## src/rtl/divider_arbiter.sv

```systemverilog
// Round-robin arbiter in front of a single shared iterative restoring divider.
// One result port carries quotient, remainder, divide-by-zero flag and requester ID.
module divider_arbiter #(
    parameter int g_Width    = 12,
    parameter int g_Id_Width = 2
) (
    input  logic                                   i_Clk,
    input  logic                                   i_Reset,
    input  logic [(2**g_Id_Width)-1:0]             i_Req_Valid,
    input  logic [(2**g_Id_Width)*g_Width-1:0]     i_Dividend,
    input  logic [(2**g_Id_Width)*g_Width-1:0]     i_Divisor,
    output logic [(2**g_Id_Width)-1:0]             o_Req_Ready,
    output logic                                   o_Res_Valid,
    input  logic                                   i_Res_Ready,
    output logic [g_Id_Width-1:0]                  o_Res_Id,
    output logic [g_Width-1:0]                     o_Quotient,
    output logic [g_Width-1:0]                     o_Remainder,
    output logic                                   o_Div_Zero,
    output logic                                   o_Busy
);

    localparam int N     = 2**g_Id_Width;
    localparam int CNT_W = $clog2(g_Width);

    typedef enum logic [1:0] {s_Idle, s_Divide, s_Done} state_t;

    state_t                state, state_next;
    logic [g_Id_Width-1:0] ptr;
    logic [CNT_W-1:0]      count;

    logic [g_Id_Width-1:0] id_q;
    logic [g_Width-1:0]    dvd_q;
    logic [g_Width-1:0]    divisor_q;
    logic [g_Width-1:0]    quot_q;
    logic [g_Width-1:0]    prem_q;
    logic                  dz_q;

    logic [g_Width-1:0]    dvd_arr [N];
    logic [g_Width-1:0]    dvs_arr [N];
    logic [g_Id_Width-1:0] grant_idx;
    logic [g_Id_Width-1:0] cand;
    logic                  grant_found;
    logic                  accept;
    logic [g_Width-1:0]    sel_dividend;
    logic [g_Width-1:0]    sel_divisor;
    logic [g_Width:0]      step;

    // One restoring step: shift in the next dividend bit, subtract if it fits.
    // The partial remainder stays below the divisor, so its low W bits of the
    // difference are exact even though the compare needs W+1 bits.
    function automatic logic [g_Width:0] div_step(
        input logic [g_Width-1:0] prem,
        input logic               bit_in,
        input logic [g_Width-1:0] divisor
    );
        logic [g_Width:0] shifted;
        shifted = {prem, bit_in};
        if (shifted >= {1'b0, divisor})
            return {1'b1, shifted[g_Width-1:0] - divisor};
        else
            return {1'b0, shifted[g_Width-1:0]};
    endfunction

    for (genvar k = 0; k < N; k++) begin : g_unpack
        assign dvd_arr[k] = i_Dividend[k*g_Width +: g_Width];
        assign dvs_arr[k] = i_Divisor[k*g_Width +: g_Width];
    end

    always_comb begin
        grant_found = 1'b0;
        grant_idx   = '0;
        cand        = '0;
        for (int i = 0; i < N; i++) begin
            cand = ptr + g_Id_Width'(i);
            if (!grant_found && i_Req_Valid[cand]) begin
                grant_found = 1'b1;
                grant_idx   = cand;
            end
        end
    end

    // Reset has priority over a handshake, so no grant is offered while it is high.
    assign accept       = (state == s_Idle) && grant_found && !i_Reset;
    assign sel_dividend = dvd_arr[grant_idx];
    assign sel_divisor  = dvs_arr[grant_idx];
    assign step         = div_step(prem_q, dvd_q[g_Width-1], divisor_q);

    always_comb begin
        o_Req_Ready = '0;
        if (accept)
            o_Req_Ready[grant_idx] = 1'b1;
    end

    always_comb begin
        state_next = state;
        case (state)
            s_Idle:
                if (accept)
                    state_next = (sel_divisor == '0) ? s_Done : s_Divide;
            s_Divide:
                if (count == CNT_W'(g_Width - 1))
                    state_next = s_Done;
            s_Done:
                if (i_Res_Ready)
                    state_next = s_Idle;
            default:
                state_next = s_Idle;
        endcase
    end

    always_ff @(posedge i_Clk) begin
        if (i_Reset) begin
            state <= s_Idle;
            ptr   <= '0;
            count <= '0;
        end else begin
            state <= state_next;
            if (accept)
                count <= '0;
            else if (state == s_Divide)
                count <= count + 1'b1;
            if (state == s_Done && i_Res_Ready)
                ptr <= id_q + 1'b1;
        end
    end

    // Datapath registers carry no reset; the result outputs are gated by state.
    always_ff @(posedge i_Clk) begin
        if (accept) begin
            id_q      <= grant_idx;
            divisor_q <= sel_divisor;
            dvd_q     <= sel_dividend;
            if (sel_divisor == '0) begin
                dz_q   <= 1'b1;
                quot_q <= '1;
                prem_q <= sel_dividend;
            end else begin
                dz_q   <= 1'b0;
                quot_q <= '0;
                prem_q <= '0;
            end
        end else if (state == s_Divide) begin
            prem_q <= step[g_Width-1:0];
            quot_q <= {quot_q[g_Width-2:0], step[g_Width]};
            dvd_q  <= {dvd_q[g_Width-2:0], 1'b0};
        end
    end

    assign o_Res_Valid = (state == s_Done);
    assign o_Busy      = (state != s_Idle);
    assign o_Quotient  = o_Res_Valid ? quot_q : '0;
    assign o_Remainder = o_Res_Valid ? prem_q : '0;
    assign o_Res_Id    = o_Res_Valid ? id_q   : '0;
    assign o_Div_Zero  = o_Res_Valid && dz_q;

endmodule

```

## config.mk

```make
export PLATFORM = asap7
export DESIGN_NAME = divider_arbiter
export DESIGN_NICKNAME = d
export VERILOG_FILES = /design/src/rtl/divider_arbiter.sv
export SDC_FILE = /design/constraint.sdc
export NUM_CORES = 1
export LEC_CHECK = 0
export ABC_AREA = 1
export BUFFER_PORTS_ARGS = -buffer_cell BUFx2_ASAP7_75t_R
export CORE_UTILIZATION = 37
export CORNER = BC
export DETAILED_ROUTE_END_ITERATION = 12
export PLACE_DENSITY = 0.58
export SLEW_MARGIN = 15
export SYNTH_ARGS = -nofsm -noshare
export SYNTH_HDL_FRONTEND = slang
export SYNTH_SLANG_ARGS = --single-unit
```

## constraint.sdc

```tcl
# times in ps, capacitances in fF
create_clock -name i_Clk -period 870 [get_ports i_Clk]
set_clock_uncertainty 10 [all_clocks]
set_input_delay 130.5 -clock i_Clk [delete_from_list [all_inputs] [get_ports i_Clk]]
set_output_delay 130.5 -clock i_Clk [all_outputs]
set_load 3 [all_outputs]
```

Yosys cells after proc, flatten, opt, wreduce, memory -nomap -nowiden
Index checks and enable logic that the tools add are counted.

Latch bits: 0. Output and inout port bits: 33. Flip-flop bits (word level): 59. Memories: 0. ROM bits: 0. Bits of input ports: 103. Word-level logic and storage cells: 91. RAM bits: 0.

Divide/modulo/power cells: 0. Multipliers: 0. Shift operators: 0. Equality and inequality tests: 6. Bitwise gates (word level): 1. Reductions and logical operators: 18. Magnitude comparators: 8. Mux-type cells: 43. Add/sub/neg operators: 6.

Operators with widths (count): $mux 12 (14); $bmux 12 s2 (2); $mux 2 (9); $lt 2x3->1 const B (5); $ge 13x12->1 (1); $mux 13 (1); $logic_not 12->1 (1); $sub 12x12->12 (1); $mux 1 (10); $bmux 1 s2 (4); $logic_and 1x1->1 (8); $pmux 2 s3 (1); $add 2x1->2 const B (2); $add 2x2->2 const B (2); $add 4x1->4 const B (1); $eq 4x4->1 const B (1); $logic_not 1->1 (4); $mux 4 (1); $ne 2x2->1 const B (2); $reduce_bool 2->1 (2); $ge 3x3->1 const B (1); $not 2->3 (1); $reduce_and 3->1 (1); $demux 1 s2 (1); other kinds (6) (6).

Longest topological paths before layout
Gate-level depths: netlist of the first run.

Depth after elaboration: 20. Mapped depth: 18. Mapped depth without buffers: 16.

Worst setup path before layout of the first run
Ideal clock, no wire load.

Path kind: in2out. From: input port i_Req_Valid[0]. To: output port o_Req_Ready[3]. Buffers on the path: 2. Arrival time: 309.9 ps. Cell stages on the path: 11. Required time: 729.5 ps. Slack: 419.6 ps. Cells stage by stage: NAND2x1 INVx1 NOR2x1 NAND2x1 OAI21x1 NOR2x1 NOR2x1 NAND2x2 BUFx4f BUFx2 AND2x2.

Word-level cells in the longest chain between the ends: 17. Elaborated cells on any way between the ends: 30. Those cells by class: 2 x order compare; 19 x mux; 9 x reduce/logical.

Ends and longest elaborated chain: start, declared (line 9) `input logic [(2**g_Id_Width)-1:0] i_Req_Valid,`; $bmux 1 s2 (line 75) `if (!grant_found && i_Req_Valid[cand]) begin`; $mux 1 (implied by the code) (line 75); $mux 1 (line 75); $logic_not 1->1 (line 75); $logic_and 1x1->1 (line 75); $mux 1 (line 75); $logic_not 1->1 (line 75); $logic_and 1x1->1 (line 75); $mux 1 (line 75); $logic_not 1->1 (line 75); $logic_and 1x1->1 (line 75); $mux 2 (line 75); $lt 2x3->1 (implied by the code) / $ge 2x1->1 (equally long branches) (line 91) `o_Req_Ready[grant_idx] = 1'b1;`; $logic_and 1x1->1 (implied by the code) (line 91); $mux 1 (implied by the code) (line 91); $demux 1 s2 (line 91); $mux 4 * (line 90) `if (accept)`; end, declared (line 12) `output logic [(2**g_Id_Width)-1:0] o_Req_Ready,`.

Every way passes the cells marked *; elsewhere a longest branch is shown, timed or not. The select of a mux whose other input is x is not followed.

Final worst setup path of the first run
From: register ptr[0]. To: output port o_Req_Ready[1].

Word-level cells in the longest chain between the ends: 17. Elaborated cells on any way between the ends: 33. Those cells by class: 3 x add/sub; 2 x order compare; 19 x mux; 9 x reduce/logical.

Ends and longest elaborated chain: start, declared (line 28) `logic [g_Id_Width-1:0] ptr;`; start signal, assigned (line 123) `ptr <= id_q + 1'b1;`; branches (longest 16 deep; another with $lt 2x3->1); $mux 4 * (line 90).

Mark *: on every way between the ends. The select of a mux whose other input is x is not followed.

==> impl_metrics.toml, run 1 <==
[status]
status = "completed"

[layout]
drive_above_1_share_pct = 31.85
syn2layout_area_growth_pct = 15.27
final_cells = 914
n_antenna_cell = 0
final_nets = 911

[detailed_routing]
vias_per_cell = 6.234
m4_length_um = 124
wirelength_m2_um = 697
drt_pass1_iterations = 3
drt_iter0_drc = 86
detail-route-antenna-nets = 0
num_vias = 5698
wl_m3_um = 707
routedWlPerCell_um = 1.774
drc = 0
drt-total-wl_mm = 1.621

[floorplan]
core_area_um2 = 199.4
die_x_um = 16.27
rows = 52
dieArea_um2 = 264.6
die_h_um = 16.27
initial_core_util_pct = 37.77
io_pins = 136

[synthesis]
synth.cells.most_frequent = "112 x INVx1, 80 x NOR2x1, 72 x NAND2x1"
synthCells = 696
syn_area_um2 = 75.32
synthArstFlopShare_pct = 0
synth_comb_area_leader = "compound AO/OA/AOI/OAI gates"
synth_warnings = 1
synth_compound_area_share_pct = 32.15
synth-main-ff-cell = "DFFHQNx1"
synth.most_common_cell = "INVx1"
yosysTopAreaCell = "DFFHQNx1"
syn_avg_cell_area_um2 = 0.1082
synth_top_area_share_pct = 22.84
synth-xor-area-share_pct = 3.446
yosysSeqAreaShare_pct = 22.84
synth_fa_ha_area_share_pct = 0.8904
synth_cell_type_count = 40
ys_ff_latch = 59
synth-simple-area-share_pct = 29.25
syn_nets = 801
ys_top_cells_by_area = "DFFHQNx1 23%, NOR2x1 9.3%, AOI21x1 8.8%, NAND2x1 8.4%, AO21x1 6.6%"

[sta]
fin_crit_sh_pct = 70.06
finalHoldViolCount = 0
worst_slew_pin_slew_ps = 188.2
setup_viol = 0
max_freq_mhz = 1641
drv_slew = 0
relSlewSlack_pct = 41.20
grt_setup_unrepaired = "false"
period_minus_slack_ps = 609.5
final.setup.tns_ps = 0

[global_routing]
grt_pass1_vias = 5629
grt_first_pass_wirelength_mm = 2.653
overflow = 0
grt_max_degree = 40
grt_use_total_pct = 7.692

[clocking]
clock-root-buffer = "BUFx4"
cts_num_sinks = 59
insertion_delay_ps = 45
path_clk_slew_ps = 15
cts_buffer_depth = 2
cts_buffers = 9
htree_levels = 3
post_cts_resized = 0
post-cts-setup-buffer-count = 0
hold_buffers = 0
tritoncts = "done"

[power]
clkPwrFrac_pct = 9.2
p_comb_share_pct = 65.4
ir_worst_vdd_v = 0.002381
p_per_area_mw_per_mm2 = 10870
p_switching_mw = 0.4195
p_seq_share_pct = 25.4
intPower_mw = 0.5238
power_leakage_nw = 51.75
swShare_pct = 44.47

[worst_setup_path]
worstPathRequired_ps = 730
worstSetupEndpointType = "output pin"
critical_path_class = "register to output pin"
worst-path-max-fanout = 25
cp-start-kind = "register"
ff2ff_setup_slack_ps = 318
arrival_ps = 469

[hold_path]
hold_class = "register to register"

[placement]
dp_hpwl_mm = 1.301
dp.cells = 899
portBuffers = 135
gp_congestion = 0.5655

[run]
drv_cap = 0
[logic make-up (layout without fill, tap and decap cells)]
kind of cell	Yosys count	in the layout
and+or+nand+nor	242	242
buffers and inverters	154	268
DFF	59	59
AOI/OAI and AO/OA	221	221
adders and majority gates	4	4
xor gates and xnor gates	16	16
[sequential cells by signal, summed over array words and instances (netlist names)]
name,flops
count,4
divisor_q,12
dvd_q,12
dz_q,1
id_q,2
prem_q,12
ptr,2
quot_q,12
state,2
[power by group through the flow]
stage / Sequential (mW) / Clock (mW) / Combinational (mW)
3_5_place_dp: 0.243 / 0 / 0.617
6_report: 0.239 / 0.0871 / 0.617
3_3_place_gp: 0.243 / 0 / 0.618
4_1_cts: 0.239 / 0.0879 / 0.620
2_1_floorplan: 0.228 / 0 / 0.577
5_1_grt: 0.243 / 0.0909 / 0.650
[layout by cell type, fill, tap and decap left out, types with 39 or more instances in the layout]
| master | n |
|---|---|
| AOI21x1 | 57 |
| AO21x1 | 57 |
| DFFHQNx1 | 59 |
| AND3x1 | 42 |
| INVx1 | 112 |
| OAI21x1 | 39 |
| NOR2x1 | 79 |
| BUFx2 | 136 |
| NAND2x1 | 72 |
[final timing paths]
kind | startpoint | end | cells past startpoint
worst max-delay path | ptr[0]$_SDFFE_PP0P_ | o_Req_Ready[1] | 10
worst min-delay path | dvd_q[7]$_DFFE_PP_ | dvd_q[7]$_DFFE_PP_ | 1
worst max register to register | ptr[0]$_SDFFE_PP0P_ | dz_q$_DFFE_PP_ | 16
worst min register to register | dvd_q[7]$_DFFE_PP_ | dvd_q[7]$_DFFE_PP_ | 1
[critical path: stages, from the launching register on]
cell	delay [ps]
DFFHQNx1	88
INVx2	29
NOR2x1	23
NOR2x2	17
NOR2x1	12
OAI21x1	13
NAND2x2	48
OAI21x1	79
NOR2x1	48
AND2x2	29
BUFx2	19
[per-stage QoR]
stage | power (mW) | worst slack [ps] | cell area [um^2] | hold slack (ps) | util [%]
finish | 0.9434 | 260.5 | 86.82 | 26.63 | 43.54
global route | 0.9834 | 235.2 | 86.82 | 27.64 | 43.54
CTS | 0.9468 | 262.0 | 86.82 | 26.63 | 43.54
detailed placement | 0.8598 | 278.1 | 85.02 | 26.23 | 42.64
global placement | 0.8606 | 280.0 | 85.02 | 26.20 | 42.64
floorplan | 0.8051 | 419.6 | 75.32 | 24.15 | -
[area by class of cell]
cell class | count | area, um^2
fillers | 1138 | 112.6
well taps | 104 | 3.033
inverters | 115 | 5.103
repair buffers | 138 | 10.10
clock buffers | 15 | 1.808
multi-input cells | 483 | 49.57
flip-flops and latches | 59 | 17.20
[layer usage]
layer	share of wire, %	global-route usage [%]	vias up
M2	43	17.95	2877
M7	0	0	-
M5	5.7	3.152	0
M4	7.6	2.589	87
M3	44	14.02	269
M6	0	0	0
M1	-	-	2465
Power figures use the tool's default switching activity.
==> run 2, diff against run 1 <==
- clock period: 870 -> 590 ps (I/O delays scaled with it)
==> run 2 against run 1 <==
Combinational power increased by 50%; largest cell class unchanged; total power increased by 48%; flip-flop and latch count is the same; non-clock buffer count rose by 5; clock power increased by 46%.
==> impl_metrics.toml, run 2 (synthesis gave the netlist of run 1 again) <==
[floorplan]
die_x_um = 16.27
rows = 52
dieArea_um2 = 264.6
initial_core_util_pct = 37.77
core_area_um2 = 199.4
die_h_um = 16.27
io_pins = 136

[global_routing]
m2_usage_pct = 18.01
busiest_layer = "M2"
grt_max_degree = 40
grt.m3_usage_pct = 14.37
grt_use_total_pct = 7.689
overflow = 0
grt_first_pass_wirelength_mm = 2.673
m4_usage_pct = 2.530
grt_pass1_vias = 5707

[worst_setup_path]
critical_path.max_stage_delay_ps = 58
r2r-start = "ptr[0]$_SDFFE_PP0P_"
crit_chain = "BUFx3 > NAND2x1 > NAND2x1 > NOR2x1 > AO21x1 > NOR2x2 > INVx1 > NOR2x1 > AND2x2 > BUFx2"
critical_path_class = "register to output pin"
worstSetupEndpointType = "output pin"
reg2reg_to = "quot_q[1]$_DFFE_PP_"
cp-start-kind = "register"
ff2ff_setup_slack_ps = 174
worstPathRequired_ps = 492
arrival_ps = 394
slowest_stage = "INVx1"
worst-path-max-fanout = 29
reg2reg_depth = 16

[detailed_routing]
vias_per_cell = 6.303
num_vias = 5799
detail-route-antenna-nets = 0
drt-total-wl_mm = 1.642
routedWlPerCell_um = 1.785
drt_iter0_drc = 124
drt_pass1_iterations = 4
drc = 0

[hold_path]
hold_end = "dz_q$_DFFE_PP_"
worstHoldStart = "dz_q$_DFFE_PP_"
hold_class = "register to register"
hold_depth = 1

[sta]
fin_crit_sh_pct = 83.48
setup_viol = 0
drv_slew = 0
worst_slew_pin_slew_ps = 190.3
final.setup.tns_ps = 0
max_freq_mhz = 2030
fin_ws_ps = 97.46
finalHoldViolCount = 0
relSlewSlack_pct = 40.54
period_minus_slack_ps = 492.5
grt_setup_unrepaired = "false"

[placement]
portBuffers = 135
post-place-ws_ps = 122.9
dp_hpwl_mm = 1.313
gp_congestion = 0.5457

[power]
ir_worst_vdd_v = 0.003897
p_per_area_mw_per_mm2 = 15960
power_leakage_nw = 52.23

[clocking]
hold_buffers = 0
post-cts-setup-buffer-count = 0
cts_buffer_depth = 2
post_cts_resized = 0
tritoncts = "done"
htree_levels = 3
clock-root-buffer = "BUFx4"
cts_num_sinks = 59
path_clk_slew_ps = 15
cts_buffers = 9
insertion_delay_ps = 47

[layout]
final_nets = 916
layout_commonest_cell = "BUFx2"
drive_above_1_share_pct = 32.35
syn2layout_area_growth_pct = 15.83
mostFrequentLayoutCells = "136 x BUFx2, 112 x INVx1, 79 x NOR2x1, 72 x NAND2x1, 59 x DFFHQNx1"
n_antenna_cell = 0

[run]
drv_cap = 0

[status]
status = "completed"
run 2: cell types whose count changed in the layout (fill, tap and decap cells not counted), sizes merged:
| cell | delta |
|---|---|
| BUF | +3 |
| INV | +3 |
run 2: layout make-up:
class | instances | area, um^2
fill | 1189 | 112.1
multi-input combinational | 483 | 49.57
sequential | 59 | 17.20
timing repair buffer | 143 | 10.54
inverter | 115 | 5.103
tap | 104 | 3.033
clock buffer | 13 | 1.575
clock inverter | 3 | 0.2187
run 2: how the worst max path moves through the flow:
stage	startpoint	end	slack, ps	cells past startpoint
3_5_place_dp	i_Req_Valid[3]	o_Req_Ready[3]	123	10
2_1_floorplan	i_Req_Valid[0]	o_Req_Ready[3]	224	11
6_report	ptr[0]$_SDFFE_PP0P_	o_Req_Ready[3]	97	10
5_1_grt	ptr[0]$_SDFFE_PP0P_	o_Req_Ready[3]	80	10
4_1_cts	ptr[0]$_SDFFE_PP0P_	o_Req_Ready[3]	101	10
3_3_place_gp	i_Req_Valid[3]	o_Req_Ready[3]	124	10
run 2: worst max-delay path, delay by kind of cell (launching register included):
| family | cells | cell delay [ps] |
|---|---|---|
| compound gates | 1 | 26 |
| buf+inv | 3 | 106 |
| simple gates | 6 | 160 |
| flops | 1 | 42 |
run 2: routing by layer:
layer | share of wire, % | routed length (um)
M3 | 45 | 744
M4 | 6.9 | 113
M5 | 4.7 | 77
M6 | 0 | 0
M2 | 43 | 706
M7 | 0 | 0
run 2: metrics by stage:
stage / utilization [%] / power, mW / hold slack [ps] / cells / instance area (um^2)
floorplan: - / 1.187 / 24.15 / 696 / 75.32
global placement: 42.86 / 1.275 / 26.23 / 904 / 85.45
detailed placement: 42.86 / 1.274 / 26.17 / 904 / 85.45
CTS: 43.76 / 1.399 / 26.66 / 920 / 87.25
global route: 43.76 / 1.452 / 27.35 / 920 / 87.25
finish: 43.76 / 1.393 / 26.44 / 920 / 87.25
run 2: where the power goes:
group / internal, mW / leakage, nW / switching, mW
Combinational: 0.424 / 41.5 / 0.501
Clock: 0.0677 / 1.42 / 0.0588
Sequential: 0.278 / 9.26 / 0.0629
Total: 0.770 / 52.2 / 0.623
==> run 3, diff against run 2 <==
- clock period: 590 -> 510 ps (I/O delays scaled with it)
==> run 3 against run 2 <==
Utilization rose by 0.25 points; final cell count rose by 0.33%; via count fell by 0.83%; highest routed layer unchanged.
==> impl_metrics.toml, run 3 (synthesis gave the netlist of run 1 again) <==
[clocking]
clock-root-buffer = "BUFx4"
cts_buffer_depth = 2
tritoncts = "done"
post-cts-setup-buffer-count = 0
cts_buffers = 9
path_clk_slew_ps = 15
hold_buffers = 0
htree_levels = 3
insertion_delay_ps = 46
post_cts_resized = 0
cts_num_sinks = 59

[layout]
layout_commonest_cell = "BUFx2"
drive_above_1_share_pct = 32.60
n_antenna_cell = 0
syn2layout_area_growth_pct = 16.49
final_nets = 920
post-route-util_pct = 44.00
multiInputGateArea_um2 = 49.57
final_cells = 923
register_area_um2 = 17.20
mostFrequentLayoutCells = "137 x BUFx2, 112 x INVx1, 79 x NOR2x1, 72 x NAND2x1, 59 x DFFHQNx1"
final_area_um2 = 87.74
fillers = 1196

[global_routing]
grt_use_total_pct = 7.672
grt_pass1_vias = 5639
overflow = 0
grt_max_degree = 40
grt_first_pass_wirelength_mm = 2.639

[placement]
gp_congestion = 0.5391
dp.cells = 908
dp_hpwl_mm = 1.314
portBuffers = 135
placed_area_um2 = 85.86

[floorplan]
core_area_um2 = 199.4
dieArea_um2 = 264.6
die_x_um = 16.27
rows = 52
initial_core_util_pct = 37.77
die_h_um = 16.27
io_pins = 136

[sta]
worst_slew_pin_slew_ps = 114.1
max_freq_mhz = 2098
final.setup.tns_ps = 0
drv_slew = 0
relSlewSlack_pct = 64.34
period_minus_slack_ps = 476.6
finalHoldViolCount = 0
grt_setup_unrepaired = "false"
fin_crit_sh_pct = 93.46
setup_viol = 0

[detailed_routing]
routedWlPerCell_um = 1.766
drc = 0
drt-total-wl_mm = 1.630
drt_iter0_drc = 113
num_vias = 5751
drt_pass1_iterations = 3
detail-route-antenna-nets = 0
vias_per_cell = 6.231

[worst_setup_path]
cp-start-kind = "register"
worst-path-max-fanout = 21
worstSetupEndpointType = "output pin"
worstPathRequired_ps = 424
critical_path_class = "register to output pin"
arrival_ps = 390

[status]
status = "completed"

[power]
power.total_mw = 1.618
ir_worst_vdd_v = 0.003893
power_leakage_nw = 52.72
p_per_area_mw_per_mm2 = 18440

[hold_path]
hold_class = "register to register"

[run]
drv_cap = 0
run 3: changes by cell type in the layout (fill, tap and decap cells not counted):
| cell | delta |
|---|---|
| BUFx6f | +1 |
| BUFx12 | +1 |
| INVx3 | -3 |
| BUFx2 | +1 |
| BUFx3 | +3 |
run 3: stage by stage:
stage	worst slack, ps	hold slack [ps]
6_report	33.38	25.85
2_1_floorplan	167.6	24.15
3_3_place_gp	80.30	25.44
5_1_grt	14.49	27.47
4_1_cts	30.08	26.03
3_5_place_dp	79.37	25.33
run 3: path summary, 6_finish.rpt:
kind | startpoint | to | slack (ps) | cells past startpoint
min reg2reg | dz_q$_DFFE_PP_ | dz_q$_DFFE_PP_ | 26 | 1
min | dz_q$_DFFE_PP_ | dz_q$_DFFE_PP_ | 26 | 1
max | ptr[0]$_SDFFE_PP0P_ | o_Req_Ready[3] | 33 | 10
max reg2reg | ptr[0]$_SDFFE_PP0P_ | quot_q[1]$_DFFE_PP_ | 94 | 15
run 3: worst max-delay path: stages, from the launching register on:
cell and delay (ps):
DFFHQNx1 62, BUFx3 33, NAND2x1 20, NAND2x1 10, NOR2x1 12, AO21x1 26
NOR2x2 35, INVx1 52, NOR2x1 40, AND2x2 30, BUFx2 19
run 3: area by class of cell:
| type | instances | area share (%) |
|---|---|---|
| Multi-Input combinational cell | 483 | 56.50 |
| Sequential cell | 59 | 19.61 |
| Inverter | 115 | 5.816 |
| Timing Repair Buffer | 147 | 12.48 |
| Clock buffer | 15 | 2.144 |
| Tap cell | 104 | 3.456 |
run 3: power breakdown:
part           switching (mW)  internal, mW
Combinational           0.580         0.489
Clock                  0.0626        0.0909
Sequential             0.0727         0.322
run 3: metal layers:
layer,share of wire [%],global-route usage (%),up-vias,wire length [um]
M2,41,17.16,2918,674
M3,45,14.30,266,738
M6,0,0,0,0
M5,5.5,3.476,0,90
M4,7.8,2.664,85,127
M7,0,0,-,0
M1,-,-,2482,-
